[src/rtl/adder_pkg.sv]
// Shared types and sizing helpers for the adder streaming front end.
package adder_pkg;

    typedef enum logic [1:0] {
        LOAD_A  = 2'd0,
        LOAD_B  = 2'd1,
        CAPTURE = 2'd2,
        OUTPUT  = 2'd3
    } state_t;

    function automatic int beats(input int n, input int w);
        return n / w;
    endfunction

    // Beat index width; a single-beat operand still needs a 1-bit counter.
    function automatic int cntw(input int k);
        return (k <= 1) ? 1 : $clog2(k);
    endfunction

endpackage

[src/rtl/adder_stream_frontend_if.sv]
// Operand beat stream in, registered sum stream out.
interface adder_stream_frontend_if #(
    parameter int N = 16,
    parameter int W = 8
);
    logic [W-1:0] in_data;
    logic         in_valid;
    logic         in_ready;
    logic [N-1:0] out_sum;
    logic         out_valid;
    logic         out_ready;

    modport master (
        output in_data, in_valid, out_ready,
        input  in_ready, out_sum, out_valid
    );

    modport slave (
        input  in_data, in_valid, out_ready,
        output in_ready, out_sum, out_valid
    );
endinterface

[src/rtl/operand_deserializer.sv]
// N-bit operand register filled one W-bit chunk at a time; unwritten chunks hold.
module operand_deserializer
    import adder_pkg::*;
#(
    parameter int N = 16,
    parameter int W = 8,
    localparam int K  = beats(N, W),
    localparam int CW = cntw(K)
) (
    input  logic          clk,
    input  logic          rst_n,
    input  logic          wr_en,
    input  logic [CW-1:0] idx,
    input  logic [W-1:0]  data,
    output logic [N-1:0]  q
);

    always_ff @(posedge clk or negedge rst_n) begin
        if (!rst_n) begin
            q <= '0;
        end else if (wr_en) begin
            for (int i = 0; i < K; i++) begin
                if (idx == CW'(i)) q[i*W +: W] <= data;
            end
        end
    end

endmodule

[src/rtl/adder_stream_frontend.sv]
// Deserializes two operands onto an external adder and returns its sum as a stream.
//
// state   | meaning
// LOAD_A  | accepting beats of operand A into x1
// LOAD_B  | accepting beats of operand B into x2
// CAPTURE | x1/x2 stable, register adder y into out_sum
// OUTPUT  | holding out_sum valid until out_ready
module adder_stream_frontend
    import adder_pkg::*;
#(
    parameter int N = 16,
    parameter int W = 8
) (
    input  logic                      clk,
    input  logic                      rst_n,
    adder_stream_frontend_if.slave    strm,
    output logic [N-1:0]              x1,
    output logic [N-1:0]              x2,
    input  logic [N-1:0]              y,
    output logic                      busy
);

    localparam int K  = beats(N, W);
    localparam int CW = cntw(K);
    localparam logic [CW-1:0] LAST = CW'(K - 1);

    generate
        if ((N % W) != 0 || N < W) begin : g_bad_width
            $error("adder_stream_frontend: N must be a non-zero multiple of W");
        end
    endgenerate

    state_t        state;
    logic [CW-1:0] cnt;
    logic          accept;
    logic          last_beat;

    assign strm.in_ready = (state == LOAD_A) || (state == LOAD_B);
    assign accept        = strm.in_valid && strm.in_ready;
    assign last_beat     = (cnt == LAST);
    assign busy          = (state != LOAD_A) || (cnt != '0);

    operand_deserializer #(.N(N), .W(W)) u_deser_a (
        .clk   (clk),
        .rst_n (rst_n),
        .wr_en (accept && (state == LOAD_A)),
        .idx   (cnt),
        .data  (strm.in_data),
        .q     (x1)
    );

    operand_deserializer #(.N(N), .W(W)) u_deser_b (
        .clk   (clk),
        .rst_n (rst_n),
        .wr_en (accept && (state == LOAD_B)),
        .idx   (cnt),
        .data  (strm.in_data),
        .q     (x2)
    );

    always_ff @(posedge clk or negedge rst_n) begin
        if (!rst_n) begin
            state          <= LOAD_A;
            cnt            <= '0;
            strm.out_sum   <= '0;
            strm.out_valid <= 1'b0;
        end else begin
            case (state)
                LOAD_A, LOAD_B: begin
                    if (accept) begin
                        if (last_beat) begin
                            cnt   <= '0;
                            state <= (state == LOAD_A) ? LOAD_B : CAPTURE;
                        end else begin
                            cnt <= cnt + 1'b1;
                        end
                    end
                end
                CAPTURE: begin
                    strm.out_sum   <= y;
                    strm.out_valid <= 1'b1;
                    state          <= OUTPUT;
                end
                OUTPUT: begin
                    // A beat offered on the completing edge is refused; in_ready is still low.
                    if (strm.out_ready) begin
                        strm.out_valid <= 1'b0;
                        state          <= LOAD_A;
                    end
                end
                default: state <= LOAD_A;
            endcase
        end
    end

endmodule

[src/flat_wrapper.sv]
// flat-port wrapper written by rule: the top's interface ports become plain ports
module adder_stream_frontend_flat import adder_pkg::*;
#(
    parameter int N = 16,
    parameter int W = 8
)
  (clk, rst_n, x1, x2, y, busy, strm_in_data, strm_in_valid, strm_out_ready, strm_in_ready, strm_out_sum, strm_out_valid);
  adder_stream_frontend_if #(.N(N), .W(W)) strm_i ();
  input  logic clk;
  input  logic rst_n;
  output logic [N-1:0] x1;
  output logic [N-1:0] x2;
  input  logic [N-1:0] y;
  output logic busy;
  input wire logic [$bits(strm_i.in_data)-1:0] strm_in_data;
  input wire logic [$bits(strm_i.in_valid)-1:0] strm_in_valid;
  input wire logic [$bits(strm_i.out_ready)-1:0] strm_out_ready;
  output wire logic [$bits(strm_i.in_ready)-1:0] strm_in_ready;
  output wire logic [$bits(strm_i.out_sum)-1:0] strm_out_sum;
  output wire logic [$bits(strm_i.out_valid)-1:0] strm_out_valid;
  assign strm_i.in_data = strm_in_data;
  assign strm_i.in_valid = strm_in_valid;
  assign strm_i.out_ready = strm_out_ready;
  assign strm_in_ready = strm_i.in_ready;
  assign strm_out_sum = strm_i.out_sum;
  assign strm_out_valid = strm_i.out_valid;
  adder_stream_frontend #(.N(N), .W(W)) u_core (.clk(clk), .rst_n(rst_n), .strm(strm_i), .x1(x1), .x2(x2), .y(y), .busy(busy));
endmodule
[config.mk]
export PLATFORM = ihp-sg13g2
export DESIGN_NAME = adder_stream_frontend_flat
export DESIGN_NICKNAME = d
export VERILOG_FILES = /design/src/rtl/adder_pkg.sv /design/src/rtl/adder_stream_frontend_if.sv /design/src/rtl/operand_deserializer.sv /design/src/rtl/adder_stream_frontend.sv /design/src/flat_wrapper.sv
export SDC_FILE = /design/constraint.sdc
export NUM_CORES = 1
export LEC_CHECK = 0
export ABC_AREA = 1
export BUFFER_PORTS_ARGS = -buffer_cell sg13g2_buf_4
export CORE_MARGIN = 24
export CORE_UTILIZATION = 46
export DETAILED_ROUTE_END_ITERATION = 10
export PLACE_DENSITY = 0.77
export RECOVER_POWER = 100
export SYNTH_ARGS = -nofsm -noshare
export SYNTH_HDL_FRONTEND = slang
export SYNTH_HIERARCHICAL = 1
export SYNTH_SLANG_ARGS = --single-unit
[constraint.sdc]
create_clock -name clk -period 0.9 [get_ports clk]
set_input_delay 0.09 -clock clk [delete_from_list [all_inputs] [get_ports clk]]
set_output_delay 0.09 -clock clk [all_outputs]
set_load 0.01 [all_outputs]
[ihp-sg13g2_excerpts/config.mk]
# From ihp-sg13g2/config.mk (excerpt)
# The design's config.mk overrides what is set with ?=.
export DONT_USE_CELLS += \
sg13g2_lgcp_1 \
sg13g2_sighold \
sg13g2_slgcp_1 \
sg13g2_dfrbp_2
export MIN_ROUTING_LAYER    ?= Metal2
export MAX_ROUTING_LAYER    ?= Metal5
[ihp-sg13g2_excerpts/tech.lef]
# From ihp-sg13g2/lef/sg13g2_tech.lef (excerpt)
LAYER Metal1
  TYPE ROUTING ;
  DIRECTION HORIZONTAL ;
  PITCH 0.42 ;
  WIDTH 0.16 ;
END Metal1
LAYER Metal2
  TYPE ROUTING ;
  DIRECTION VERTICAL ;
  PITCH 0.48 ;
  WIDTH 0.20 ;
END Metal2
LAYER Metal3
  TYPE ROUTING ;
  DIRECTION HORIZONTAL ;
  PITCH 0.42 ;
  WIDTH 0.20 ;
END Metal3
LAYER Metal4
  TYPE ROUTING ;
  DIRECTION VERTICAL ;
  PITCH 0.48 ;
  WIDTH 0.20 ;
END Metal4
LAYER Metal5
  TYPE ROUTING ;
  DIRECTION HORIZONTAL ;
  PITCH 0.42 ;
  WIDTH 0.20 ;
END Metal5
# From ihp-sg13g2/lef/sg13g2_stdcell.lef (excerpt)
SITE CoreSite
  CLASS CORE ;
  SIZE 0.48 BY 3.78 ;
END CoreSite
[ihp-sg13g2_excerpts/setRC.tcl]
# From ihp-sg13g2/setRC.tcl (excerpt)
# kohm/um and pF/um, for estimates until the routed wires are extracted.
set_layer_rc -layer Metal2 -resistance 2.53519E-03 -capacitance 1.69121E-04
set_layer_rc -layer Metal3 -resistance 1.54329E-03 -capacitance 1.82832E-04
set_layer_rc -layer Metal4 -resistance 6.31424E-04 -capacitance 1.66454E-04
set_layer_rc -layer Metal5 -resistance 6.84051E-04 -capacitance 8.57431E-05
set_wire_rc -signal -resistance 2.07259E-03 -capacitance 1.73072E-04
set_wire_rc -clock -resistance 2.48603E-03 -capacitance 1.44812E-04
[ihp-sg13g2_excerpts/cells.lib]
/* Excerpt of the cell library that the flow read, with its values unchanged. Cells: for some kinds
   of gate, the type with the most instances after synthesis (run 1). It also covers part of the
   worst setup path after synthesis (run 1). Delay tables are given for some arcs of that path.
   Other cells, attributes and tables are omitted. */
/* ihp-sg13g2/lib/sg13g2_stdcell_typ_1p20V_25C.lib */
library (sg13g2_stdcell_typ_1p20V_25C) {
  delay_model : table_lookup;
  capacitive_load_unit (1,pf);
  leakage_power_unit : "1pW";
  time_unit : "1ns";
  voltage_unit : "1V";
  nom_temperature : 25;
  nom_voltage : 1.2;
  operating_conditions (sg13g2_stdcell_typ_1p20V_25C) {
    process : 1;
    temperature : 25;
    voltage : 1.2;
  }
  lu_table_template (TIMING_DELAY_7x7ds1) {
    variable_1 : input_net_transition;
    variable_2 : total_output_net_capacitance;
  }
  cell (sg13g2_buf_8) {
    area : 23.5872;
    cell_leakage_power : 692.69;
    pin (X) {
      direction : "output";
      function : "A";
      timing () {
        related_pin : "A";
        timing_sense : positive_unate;
        timing_type : combinational;
        cell_rise (TIMING_DELAY_7x7ds1) {
          index_1 ("0.0186, 0.0966, 0.174, 0.3294, 0.6408, 1.263, 2.5074");
          index_2 ("0.001, 0.1872, 0.312, 0.5184, 0.864, 1.44, 2.4");
          values ( \
            "0.0558704, 0.128711, 0.172578, 0.244419, 0.365035, 0.565099, 0.898737", \
            "0.0936785, 0.167695, 0.211413, 0.283443, 0.403843, 0.604508, 0.938082", \
            "0.118276, 0.194256, 0.23788, 0.309986, 0.430223, 0.630608, 0.964049", \
            "0.153844, 0.234287, 0.277558, 0.348997, 0.468887, 0.668695, 1.00243", \
            "0.202884, 0.292883, 0.335451, 0.406911, 0.526009, 0.725633, 1.05896", \
            "0.269509, 0.377137, 0.419155, 0.489546, 0.608051, 0.806617, 1.13888", \
            "0.359444, 0.487487, 0.536873, 0.606497, 0.725066, 0.923544, 1.25452" \
          );
        }
      }
    }
    pin (A) {
      direction : "input";
      capacitance : 0.00856578;
      rise_capacitance : 0.00870885;
      fall_capacitance : 0.00842272;
    }
  }
  cell (sg13g2_dfrbpq_1) {
    area : 48.9888;
    cell_leakage_power : 510.516;
    pin (Q) {
      direction : "output";
      function : "IQ";
    }
    pin (CLK) {
      direction : "input";
      capacitance : 0.00276968;
      rise_capacitance : 0.00296935;
      fall_capacitance : 0.00253673;
    }
    pin (D) {
      direction : "input";
      capacitance : 0.00141962;
      rise_capacitance : 0.00140953;
      fall_capacitance : 0.00142972;
    }
    pin (RESET_B) {
      direction : "input";
      capacitance : 0.00508666;
      rise_capacitance : 0.00509659;
      fall_capacitance : 0.00507838;
    }
    ff (IQ,IQN) {
      clear : "RESET_B'";
      clocked_on : "CLK";
      next_state : "D";
    }
  }
  cell (sg13g2_inv_1) {
    area : 5.4432;
    pin (Y) {
      direction : "output";
      function : "!(A)";
      timing () {
        related_pin : "A";
        timing_sense : negative_unate;
        timing_type : combinational;
        cell_rise (TIMING_DELAY_7x7ds1) {
          index_1 ("0.0186, 0.0966, 0.174, 0.3294, 0.6408, 1.263, 2.5074");
          index_2 ("0.001, 0.0234, 0.039, 0.0648, 0.108, 0.18, 0.3");
          values ( \
            "0.0205647, 0.0848969, 0.128137, 0.199515, 0.318905, 0.518173, 0.849492", \
            "0.0398334, 0.127379, 0.172342, 0.243951, 0.363448, 0.563548, 0.894211", \
            "0.0494593, 0.16103, 0.211237, 0.285953, 0.405855, 0.604919, 0.93662", \
            "0.06145, 0.213087, 0.276414, 0.363301, 0.491278, 0.693125, 1.02497", \
            "0.0755205, 0.288689, 0.374069, 0.487653, 0.64212, 0.86334, 1.20383", \
            "0.0904964, 0.386189, 0.508826, 0.663145, 0.869187, 1.1435, 1.52963", \
            "0.103076, 0.507299, 0.680755, 0.904929, 1.19043, 1.56201, 2.05537" \
          );
        }
      }
    }
    pin (A) {
      direction : "input";
      capacitance : 0.00286745;
      rise_capacitance : 0.0029192;
      fall_capacitance : 0.00281571;
    }
  }
  cell (sg13g2_mux2_1) {
    area : 18.144;
    cell_leakage_power : 246.339;
    pin (X) {
      direction : "output";
      function : "(!S*A0)+(S*A1)";
    }
    pin (A0) {
      direction : "input";
      capacitance : 0.00278055;
      rise_capacitance : 0.00282301;
      fall_capacitance : 0.00273808;
    }
    pin (A1) {
      direction : "input";
      capacitance : 0.00288461;
      rise_capacitance : 0.0029269;
      fall_capacitance : 0.00284232;
    }
    pin (S) {
      direction : "input";
      capacitance : 0.00505031;
      rise_capacitance : 0.00509659;
      fall_capacitance : 0.00500403;
    }
  }
  cell (sg13g2_nand2_1) {
    area : 7.2576;
    cell_leakage_power : 81.2456;
    pin (Y) {
      direction : "output";
      function : "!(A*B)";
    }
    pin (A) {
      direction : "input";
      capacitance : 0.00288593;
      rise_capacitance : 0.00292764;
      fall_capacitance : 0.00284422;
    }
    pin (B) {
      direction : "input";
      capacitance : 0.00297812;
      rise_capacitance : 0.00309603;
      fall_capacitance : 0.0028602;
    }
  }
  cell (sg13g2_nand3_1) {
    area : 9.072;
    pin (Y) {
      direction : "output";
      function : "!(A*B*C)";
      timing () {
        related_pin : "B";
        timing_sense : negative_unate;
        timing_type : combinational;
        cell_fall (TIMING_DELAY_7x7ds1) {
          index_1 ("0.0186, 0.0966, 0.174, 0.3294, 0.6408, 1.263, 2.5074");
          index_2 ("0.001, 0.0234, 0.039, 0.0648, 0.108, 0.18, 0.3");
          values ( \
            "0.0533148, 0.188643, 0.281644, 0.435409, 0.692412, 1.12095, 1.83511", \
            "0.0793009, 0.223065, 0.316535, 0.470481, 0.727995, 1.15692, 1.87092", \
            "0.0964369, 0.254611, 0.349713, 0.504202, 0.761771, 1.19054, 1.9057", \
            "0.119542, 0.308527, 0.411013, 0.569884, 0.82877, 1.25777, 1.97299", \
            "0.151558, 0.395689, 0.514605, 0.689952, 0.960926, 1.39386, 2.10871", \
            "0.19783, 0.52577, 0.675432, 0.886294, 1.19177, 1.65365, 2.38264", \
            "0.268195, 0.709684, 0.911292, 1.18024, 1.55747, 2.09096, 2.88425" \
          );
        }
      }
    }
    pin (A) {
      direction : "input";
      capacitance : 0.00287977;
      rise_capacitance : 0.00291574;
      fall_capacitance : 0.0028438;
    }
    pin (B) {
      direction : "input";
      capacitance : 0.00300949;
      rise_capacitance : 0.00311491;
      fall_capacitance : 0.00290407;
    }
    pin (C) {
      direction : "input";
      capacitance : 0.00297917;
      rise_capacitance : 0.00310025;
      fall_capacitance : 0.00285809;
    }
  }
}
Cells and area after synthesis (run 1), for the excerpt's cell types
Cells by type
  nand2_1: number 70, area of all instances 508.0 µm²
  dfrbpq_1: number 52, area of all instances 2547.4 µm²
  nand3_1: number 33, area of all instances 299.4 µm²
  mux2_1: number 9, area of all instances 163.3 µm²
  buf_8: number 5, area of all instances 117.9 µm²
  inv_1: number 2, area of all instances 10.9 µm²
  other types (11): number 27, area of all instances 433.6 µm²
  total: number 198, area of all instances 4080.6 µm²

Worst setup path after synthesis (run 1), arc by arc
Ideal clock, no wire load.
Start of the path
  kind: register to register
  clock arrival at the launching flip-flop: 0.0000 ns
Arcs
  dfrbpq_1: timing arc CLK to Q, transitions rise to fall, input slew 0.0000 ns, load capacitance 0.0196 pF, cell delay 0.1908 ns
  inv_1: timing arc A to Y, transitions fall to rise, input slew 0.0678 ns, load capacitance 0.0226 pF, cell delay 0.1088 ns
  nand2_1: timing arc A to Y, transitions rise to fall, input slew 0.1036 ns, load capacitance 0.0108 pF, cell delay 0.1041 ns
  nor2_1: timing arc B to Y, transitions fall to rise, input slew 0.0845 ns, load capacitance 0.0087 pF, cell delay 0.1040 ns
  buf_8: timing arc A to X, transitions rise to rise, input slew 0.0992 ns, load capacitance 0.0390 pF, cell delay 0.1096 ns
  buf_8: timing arc A to X, transitions rise to rise, input slew 0.0361 ns, load capacitance 0.0296 pF, cell delay 0.0756 ns
  nand3_1: timing arc B to Y, transitions rise to fall, input slew 0.0289 ns, load capacitance 0.0029 pF, cell delay 0.0681 ns
  nand2_1: timing arc B to Y, transitions fall to rise, input slew 0.0497 ns, load capacitance 0.0014 pF, cell delay 0.0380 ns
End of the path
  arrival time: 0.7989 ns
  data required time: 0.7825 ns
  slack: -0.0164 ns

==> flow_summary.json, run 1 <==
{
  "portBuffers": 78,
  "row_count": 24,
  "cts.sink_count": 52,
  "p_leak_nw": 233,
  "fmax_mhz": 1160,
  "worstPathMaxFanout": 7,
  "hold_path.class": "in -> reg",
  "dieHeight_um": 142,
  "crit_slowest_cell": "dfrbpq_2",
  "drtIter0Drc": 116,
  "path_common_cell": "buf_8",
  "worstSetupEndpointType": "flop",
  "critPathBufInv": 3,
  "syn-num-nets": 226,
  "drv_cap": 0,
  "cp_data_required_time_ns": 1.01,
  "power.total_mw": 9.27,
  "ant_nets": 0,
  "rsz0062_at_grt": "yes",
  "cts_buffer_depth": 2,
  "wl_per_cell_um": 27.2,
  "grt_first_pass_wirelength_um": 12800,
  "worstPathCellList": "inv_2, nand2_2, nor2_2, buf_8, buf_8, nand3_1, nand2_1",
  "slew_viol_final": 0,
  "max_stage_delay_ns": 0.20,
  "power_density_nw_per_um2": 1660,
  "ir_drop_uv": 9400,
  "worst_hold_slack_ns": 0.0404,
  "min_path_cells": 3,
  "final_layout_size_suffix_gt1_share_pct": 36.8,
  "worst_setup_path_start_kind": "flop",
  "hold_viol": 0,
  "nWellTaps": 0,
  "die_area_um2": 20200,
  "antenna_found_initial": 0,
  "wl_metal4_um": 278,
  "outcome": "finished, final reports clean",
  "period_needed_ns": 0.860,
  "ys_ff_latch": 52,
  "slew_headroom_pct": 91.3,
  "topRoutingLayerUsed": "Metal4",
  "layout_commonest_cell": "buf_4",
  "post-dp-hpwl_um": 7090,
  "yosysWarnings": 6,
  "wl_metal3_um": 3180,
  "path_class": "reg -> reg",
  "overflow": 0,
  "synth.distinct_cells": 17,
  "gp_congestion": 0.479,
  "skew_ns": 0.00390,
  "clock_latency_ns": 0.23,
  "arrival_ns": 0.97,
  "drv_fanout": 0,
  "syn_area_um2": 4080,
  "cp_top_family": "simple AND/OR/NAND/NOR gates",
  "postRouteWirelength_um": 8730,
  "wl_metal2_um": 5270,
  "area_delta_synth_final_pct": 36.5,
  "htreeDepth": 3,
  "setup_violations": 0,
  "r2r_cells": 7,
  "yosysSeqAreaShare_pct": 62.4,
  "die_x_um": 142,
  "groute.usage.overall_pct": 5.98,
  "detail_route.vias_per_cell": 5.61,
  "grt_pass1_vias": 1797,
  "antennaDiodeCount": 0,
  "tightest_slew_ns": 0.219,
  "path_clk_slew_ns": 0.05,
  "final.period_utilization_pct": 95.6,
  "layout_common_cells": "buf_4 (86), nand2_1 (68), dfrbpq_1 (50)",
  "synthCells": 198,
  "fin_tns_setup_ns": 0,
  "start_util_pct": 47.8,
  "cts_tree": "built",
  "num-nets-final": 347,
  "drc_errors": 0,
  "grt_max_degree": 9,
  "cp.depth": 7,
  "dr.pass1.iters": 4,
  "syn_avg_cell_area_um2": 20.6,
  "cts_buffers": 9,
  "cts_root_buffer": "buf_4",
  "pin_count": 79,
  "coreArea_um2": 8530,
  "via_count": 1800
}
==> report_power, final <==
group	switching, mW	internal [mW]
clock	0.480	0.382
sequential	0.434	4.63
combinational	1.40	1.95
==> flip-flops by register name, indices dropped and copies added (netlist names) <==
signal                 count
u_core/state               2
u_core/strm.out_valid      1
u_core/cnt                 1
u_core/strm.out_sum       16
u_core/u_deser_b/q        16
u_core/u_deser_a/q        16
==> worst register-to-register path: stages, from the launching register on <==
cell and delay, ns:
dfrbpq_2 0.20, inv_2 0.04, nand2_2 0.08, nor2_2 0.09, buf_8 0.10, buf_8 0.07
nand3_1 0.10, nand2_1 0.07
==> area by class of cell <==
cell class	count	area [um2]
Clock inverter	4	21.8
Inverter	5	59.9
Clock buffer	9	131
Multi-Input combinational cell	134	1280
Timing Repair Buffer	117	1530
Fill cell	418	2960
Sequential cell	52	2550
==> what timing repair did <==
action	4_1_cts	5_1_grt
setup buffers	0	7
endpoints found under the setup margin	28	39
resized for setup	3	10
pin swaps	0	5
hold buffers	0	0
==> Yosys cell counts, drive strengths merged <==
| library cell | n | share of area [%] |
|---|---|---|
| inv | 5 | 1.4 |
| o21ai | 2 | 0.44 |
| nand2 | 75 | 14 |
| nor2 | 2 | 0.36 |
| a21oi | 1 | 0.22 |
| xnor2 | 2 | 0.71 |
| nand3 | 33 | 7.3 |
| buf | 7 | 5.1 |
| nor2b | 2 | 0.44 |
| nand3b | 1 | 0.31 |
| dfrbpq | 52 | 62 |
| mux2 | 16 | 7.4 |
==> through the flow <==
| stage | cell area [um2] | util [%] | cells | setup slack (ns) |
|---|---|---|---|---|
| 2_1_floorplan | 4080 | - | 198 | 0.0343 |
| 3_3_place_gp | 5330 | 62.5 | 301 | 0.0244 |
| 3_5_place_dp | 5330 | 62.5 | 301 | -0.0382 |
| 4_1_cts | 5490 | 64.4 | 314 | 0.00128 |
| 5_1_grt | 5570 | 65.3 | 321 | -0.0236 |
| 6_report | 5570 | 65.3 | 321 | 0.0396 |
==> metal layers <==
| layer | vias up | GRT usage, % |
|---|---|---|
| Metal1 | 944 | - |
| Metal2 | 815 | 16.8 |
| Metal3 | 41 | 7.99 |
| Metal4 | 0 | 0.254 |
| Metal5 | - | 0 |
==> cell families after synthesis <==
group | count (synthesis) | synth area share (%)
AOI/OAI and AO/OA | 3 | 0.667
xor gates and xnor gates | 2 | 0.711
buffers and inverters | 12 | 6.54
DFF | 52 | 62.4
muxes | 16 | 7.43
and+or+nand+nor | 113 | 22.2
==> path summary, 6_finish.rpt <==
path / start / end / slack [ns]
worst min-delay path: strm_in_data[7] / u_core/u_deser_b/q[15] / 0.04
min in group asynchronous: rst_n / u_core/strm.out_sum[1] / 0.16
max in group asynchronous: rst_n / u_core/u_deser_a/q[10] / 0.23
worst min register to register: u_core/u_deser_b/q[7] / u_core/u_deser_b/q[7] / 0.29
worst max register to register: u_core/state[1] / u_core/u_deser_a/q[3] / 0.04
worst max-delay path: u_core/state[1] / u_core/u_deser_a/q[3] / 0.04
Note: power is estimated with default switching activity, not from simulation.
==> inputs of run 2 (changes only) <==
--- a/config.mk
+++ b/config.mk
@@ -10,9 +10,8 @@
 export CORE_MARGIN = 24
 export CORE_UTILIZATION = 46
 export DETAILED_ROUTE_END_ITERATION = 10
-export PLACE_DENSITY = 0.77
+export PLACE_DENSITY = 0.78
 export RECOVER_POWER = 100
 export SYNTH_ARGS = -nofsm -noshare
 export SYNTH_HDL_FRONTEND = slang
-export SYNTH_HIERARCHICAL = 1
 export SYNTH_SLANG_ARGS = --single-unit
==> run 2 against run 1 <==
Compared with the run above: maximum frequency up 2.3%; flip-flop and latch count unchanged; cell area down 6.1%; area after synthesis down 2.8%; synthesized cell count up 16%; die area down 1.8%; register-to-register slack better by 0.03 ns; worst setup slack better by 0.020 ns; clock power down 1%; critical path type is now reg -> out.
==> flow_summary.json, run 2 <==
{
  "final_layout_size_suffix_gt1_share_pct": 17.2,
  "die_area_um2": 19800,
  "gr-max-usage-layer": "Metal2",
  "grt_pass1_vias": 1905,
  "top_regs": "u_core.strm.out_sum x16, u_core.u_deser_a.q x16, u_core.u_deser_b.q x16",
  "yosysSeqAreaShare_pct": 64.2,
  "worstPathMaxFanout": 5,
  "syn-num-nets": 258,
  "placed_area_um2": 5270,
  "synthCells": 230,
  "cts_buffer_depth": 2,
  "rsz0062_at_grt": "no",
  "dp_cells": 329,
  "pin_count": 79,
  "slew_headroom_pct": 90.7,
  "post-dp-hpwl_um": 7030,
  "die_x_um": 141,
  "globalRoutemetal3Util_pct": 10.3,
  "multi_input_area_um2": 1220,
  "wl_metal3_um": 4230,
  "antenna_found_initial": 0,
  "arrival_ns": 0.75,
  "fin_area_um2": 5230,
  "ys.flop_type": "dfrbpq_1",
  "yosys.area.top_type": "dfrbpq_1",
  "cts_root_buffer": "buf_4",
  "skew_ns": 0.00441,
  "outcome": "finished, final reports clean",
  "ir_drop_uv": 16900,
  "fmax_mhz": 1190,
  "period_needed_ns": 0.841,
  "ys_ff_latch": 52,
  "via_count": 1766,
  "start_util_pct": 49.3,
  "metal2_usage_pct": 14.1,
  "dieHeight_um": 141,
  "power_density_nw_per_um2": 1580,
  "clock_latency_ns": 0.23,
  "tightest_slew_ns": 0.234,
  "path_class": "reg -> out",
  "drc_errors": 0,
  "postRouteWirelength_um": 8500,
  "gp_congestion": 0.540,
  "syn_area_um2": 3970,
  "p_clk_share_pct": 10.3,
  "fin_tns_setup_ns": 0,
  "yosys-top-cells-area": "dfrbpq_1 (64%), nand2_1 (17%), nand3_1 (5.7%)",
  "coreArea_um2": 8050,
  "final.period_utilization_pct": 93.4,
  "cts_tree": "built",
  "row_count": 23,
  "grt_first_pass_wirelength_um": 12900,
  "use_metal4_pct": 0.210,
  "p_seq_share_pct": 60.3,
  "r2r_cells": 4,
  "drtIter0Drc": 80,
  "wl_metal2_um": 4060,
  "n_fill_cell": 436,
  "drv_fanout": 0,
  "area_delta_synth_final_pct": 31.8,
  "p_switching_mw": 2.15,
  "p_comb_share_pct": 29.4,
  "portBuffers": 78,
  "hold_viol": 0,
  "ant_nets": 0,
  "slew_viol_final": 0,
  "p_int_mw": 6.11,
  "synth.distinct_cells": 15,
  "num-nets-final": 370,
  "syn_avg_cell_area_um2": 17.3,
  "wl_per_cell_um": 24.7,
  "wl_metal4_um": 210,
  "cts_buffers": 9,
  "grt_max_degree": 9,
  "hold_path.class": "in -> reg",
  "yosysWarnings": 1,
  "layout_commonest_cell": "nand2_1",
  "synth.most_common_cell": "nand2_1",
  "p_leak_nw": 202,
  "htreeDepth": 3,
  "cts.sink_count": 52,
  "synth_common_cells": "nand2_1 (94), dfrbpq_1 (52), nand3_1 (25)",
  "groute.usage.overall_pct": 6.05,
  "cp_data_required_time_ns": 0.81,
  "min_path_cells": 3,
  "drv_cap": 0,
  "worst_hold_slack_ns": 0.0297,
  "worst_setup_path_start_kind": "flop",
  "layout_common_cells": "nand2_1 (95), dfrbpq_1 (51), buf_1 (48)",
  "swShare_pct": 26.0,
  "regArea_um2": 2550,
  "antennaDiodeCount": 0,
  "layoutNonFillerInstCount": 344,
  "path_clk_slew_ns": 0.05,
  "dr.pass1.iters": 4,
  "synth_top_area_share_pct": 64.2,
  "detail_route.vias_per_cell": 5.13,
  "worstSetupEndpointType": "output port",
  "overflow": 0,
  "nWellTaps": 0,
  "setup_violations": 0
}
[run 2: kinds of logic (layout without fill, tap and decap cells)]
| kind of cell | Yosys count | in the layout | share of synthesized area, % |
|---|---|---|---|
| AO/OA/AOI/OAI | 18 | 18 | 4.12 |
| flip-flops | 52 | 52 | 64.2 |
| buffers and inverters | 26 | 140 | 4.89 |
| AND/OR/NAND/NOR | 133 | 133 | 26.4 |
| XOR/XNOR | 1 | 1 | 0.366 |
[run 2: power groups by stage]
stage                     combinational, mW  clock, mW  sequential, mW
final                                  2.42      0.850            4.98
after floorplan                       0.988          0            5.16
after global routing                   2.74      0.961            5.07
after global placement                 2.77          0            5.05
after CTS                              2.89      0.885            5.06
after detailed placement               2.82          0            5.10
[run 2: path summary, 6_finish.rpt]
check | start | endpoint | slack (ns)
hold reg to reg | u_core.u_deser_a.q[8] | u_core.u_deser_a.q[8] | 0.29
hold / removal | y[15] | u_core.strm.out_sum[15] | 0.03
min in group asynchronous | rst_n | u_core.strm.out_sum[5] | 0.18
setup reg to reg | u_core.cnt | u_core.u_deser_b.q[5] | 0.07
max in group asynchronous | rst_n | u_core.u_deser_b.q[4] | 0.23
setup / recovery | u_core.state[0] | busy | 0.06
[run 2: area by class of cell]
class | count | area share (%)
Sequential cell | 52 | 48.7
Clock buffer | 9 | 2.50
Multi-Input combinational cell | 152 | 23.4
Inverter | 21 | 2.39
Clock inverter | 4 | 0.416
Timing Repair Buffer | 106 | 22.6
[run 2: what timing repair did]
action / 4_1_cts / 5_1_grt
setup buffers: 1 / 1
gates resized for setup: 0 / 6
pin swaps: 1 / 2
endpoints found under the setup margin: 1 / 21
hold buffers: 0 / 0
[run 2: stage by stage]
stage / total power, mW / util, % / setup WS, ns
6_report: 8.25 / 64.9 / 0.0592
5_1_grt: 8.78 / 64.9 / 0.00516
4_1_cts: 8.83 / 67.7 / 0.0439
3_3_place_gp: 7.82 / 65.5 / 0.0680
2_1_floorplan: 6.15 / - / 0.132
3_5_place_dp: 7.92 / 65.5 / 0.0567
[run 2: critical path, stage by stage (launching register included)]
cell and delay, ns:
dfrbpq_1 0.24, nor2_2 0.11, nand2b_1 0.09, buf_4 0.09
[run 2: metal layers]
layer   share of wire, %  vias to the layer above
Metal3                50                       22
Metal5                 0                        -
Metal2                48                      748
Metal1                 -                      996
Metal4               2.5                        0
==> inputs of run 3 (changes only) <==
--- a/config.mk
+++ b/config.mk
@@ -8,10 +8,9 @@
 export ABC_AREA = 1
 export BUFFER_PORTS_ARGS = -buffer_cell sg13g2_buf_4
 export CORE_MARGIN = 24
-export CORE_UTILIZATION = 46
+export CORE_UTILIZATION = 47
 export DETAILED_ROUTE_END_ITERATION = 10
-export PLACE_DENSITY = 0.78
-export RECOVER_POWER = 100
+export PLACE_DENSITY = 0.76
 export SYNTH_ARGS = -nofsm -noshare
 export SYNTH_HDL_FRONTEND = slang
 export SYNTH_SLANG_ARGS = --single-unit
==> constraint.sdc (replaced) <==
create_clock -name clk -period 1 [get_ports clk]
set_input_delay 0.1 -clock clk [delete_from_list [all_inputs] [get_ports clk]]
set_output_delay 0.1 -clock clk [all_outputs]
set_load 0.01 [all_outputs]
==> run 3 against run 2 <==
Compared with the run above: utilization grew 2.3 points; die area shrank 1.4%; largest cell class unchanged; via count fell by 0.91%; total power fell by 6.6%; sequential share of layout area decreased by 1.2 points; combinational power barely moved; global-route usage fell by 0.21 points; first-iteration DRC count is 29% lower; cell area increased by 2.5%; critical path depth up 2; final cell count is 2.0% lower; highest routed layer unchanged.
==> flow_summary.json, run 3 (same netlist as run 2, synthesis figures left out) <==
{
  "groute.usage.overall_pct": 5.85,
  "cp_data_required_time_ns": 1.11,
  "ant_nets": 0,
  "p_int_mw": 5.78,
  "drc_errors": 0,
  "fin_tns_setup_ns": 0,
  "path_clk_slew_ns": 0.05,
  "hold_buffers": 0,
  "wl_metal4_um": 110,
  "grt_max_degree": 9,
  "hold_end": "u_core.strm.out_sum[15]",
  "cts.sink_count": 52,
  "area_delta_synth_final_pct": 35.1,
  "arrival_ns": 1.00,
  "top_regs": "u_core.strm.out_sum x16, u_core.u_deser_a.q x16, u_core.u_deser_b.q x16",
  "p_seq_share_pct": 58.6,
  "p_clk_share_pct": 9.9,
  "wl_metal3_um": 4290,
  "cts_buffers": 9,
  "final_layout_size_suffix_gt1_share_pct": 31.8,
  "portBuffers": 78,
  "clock_latency_ns": 0.23,
  "skew_ns": 0.00384,
  "layout_commonest_cell": "nand2_1",
  "gp_congestion": 0.542,
  "row_count": 23,
  "critPathBufInv": 2,
  "post-dp-hpwl_um": 6700,
  "coreArea_um2": 7970,
  "path_class": "reg -> reg",
  "worstReg2RegStart": "u_core.state[1]",
  "dieHeight_um": 140,
  "fmax_mhz": 1130,
  "htreeDepth": 3,
  "slew_viol_final": 0,
  "swShare_pct": 25.1,
  "final.period_utilization_pct": 88.6,
  "p_comb_share_pct": 31.4,
  "setup_violations": 0,
  "reg2reg_to": "u_core.u_deser_a.q[13]",
  "nWellTaps": 0,
  "hold_path.class": "in -> reg",
  "dr.pass1.iters": 4,
  "antennaDiodeCount": 0,
  "worstPathMaxFanout": 7,
  "drtIter0Drc": 57,
  "wl_metal2_um": 3760,
  "path_common_cell": "buf_1",
  "slew_headroom_pct": 90.9,
  "tightest_slew_ns": 0.228,
  "pin_count": 79,
  "layout_common_cells": "nand2_1 (94), buf_4 (87), dfrbpq_1 (52)",
  "ir_drop_uv": 13200,
  "grt_first_pass_wirelength_um": 12300,
  "antenna_found_initial": 0,
  "period_needed_ns": 0.886,
  "rsz0062_at_grt": "no",
  "drv_cap": 0,
  "crit_slowest_cell": "dfrbpq_1",
  "p_switching_mw": 1.93,
  "die_x_um": 140,
  "outcome": "finished, final reports clean",
  "worstPathCellList": "nor2_2, buf_1, buf_1, nand3_1, nand2_1",
  "r2r_cells": 5,
  "die_area_um2": 19600,
  "wl_per_cell_um": 24.2,
  "num-nets-final": 363,
  "overflow": 0,
  "cts_buffer_depth": 2,
  "hold_viol": 0,
  "start_util_pct": 49.8,
  "cts_tree": "built",
  "detail_route.vias_per_cell": 5.19,
  "worstSetupEndpointType": "flop",
  "grt_pass1_vias": 1873,
  "cts_root_buffer": "buf_4",
  "min_from": "y[15]",
  "max_stage_delay_ns": 0.25,
  "drv_fanout": 0,
  "cp_top_family": "buffers and inverters",
  "postRouteWirelength_um": 8160,
  "worst_hold_slack_ns": 0.0333,
  "min_path_cells": 3,
  "r2r_slack_ns": 0.11,
  "power_density_nw_per_um2": 1440,
  "via_count": 1750,
  "p_leak_nw": 201,
  "worst_setup_path_start_kind": "flop"
}
run 3: worst max-delay path by stage:
stage / start / endpoint / slack [ns] / depth (start not counted)
6_report: u_core.state[1] / u_core.u_deser_a.q[13] / 0.11 / 5
5_1_grt: u_core.state[1] / u_core.u_deser_a.q[13] / 0.01 / 5
4_1_cts: u_core.state[1] / u_core.u_deser_a.q[4] / 0.08 / 5
3_5_place_dp: u_core.state[1] / u_core.u_deser_a.q[4] / 0.1 / 5
3_3_place_gp: u_core.state[1] / u_core.u_deser_a.q[6] / 0.1 / 5
2_1_floorplan: u_core.state[1] / u_core.u_deser_a.q[14] / 0.23 / 4
run 3: per-layer routing:
metal | GRT usage [%] | share of wire [%]
Metal2 | 12.7 | 46
Metal3 | 10.7 | 53
Metal4 | 0.165 | 1.3
Metal5 | 0 | 0
run 3: cell type report:
class	count	area, um2
Fill cell	406	2610
Sequential cell	52	2550
Timing Repair Buffer	99	1310
Multi-Input combinational cell	152	1230
Clock buffer	9	131
Inverter	21	125
Clock inverter	4	21.8
run 3: power by group through the flow:
stage | Clock (mW) | Sequential (mW) | Combinational, mW
after floorplan | 0 | 4.65 | 0.889
after global placement | 0 | 4.56 | 2.45
after detailed placement | 0 | 4.57 | 2.49
after CTS | 0.794 | 4.54 | 2.49
after global routing | 0.877 | 4.61 | 2.69
final | 0.765 | 4.52 | 2.42
run 3: worst register-to-register path, stage by stage (launching register included):
cell	delay, ns
dfrbpq_1	0.25
nor2_2	0.10
buf_1	0.16
buf_1	0.12
nand3_1	0.09
nand2_1	0.05
run 3: repair_timing:
| item | CTS | global route |
|---|---|---|
| gates resized for setup | 0 | 1 |
| setup endpoints to repair | 0 | 2 |
| setup buffers | 0 | 0 |
run 3: through the flow:
step	cells	setup slack [ns]	power, mW	util (%)	instance area (um2)
4_1_cts	337	0.0828	7.82	67.2	5360
2_1_floorplan	230	0.232	5.53	-	3970
5_1_grt	337	0.0132	8.18	67.3	5360
3_3_place_gp	324	0.0998	7.01	65.3	5210
6_report	337	0.114	7.71	67.3	5360
3_5_place_dp	324	0.0950	7.05	65.3	5210
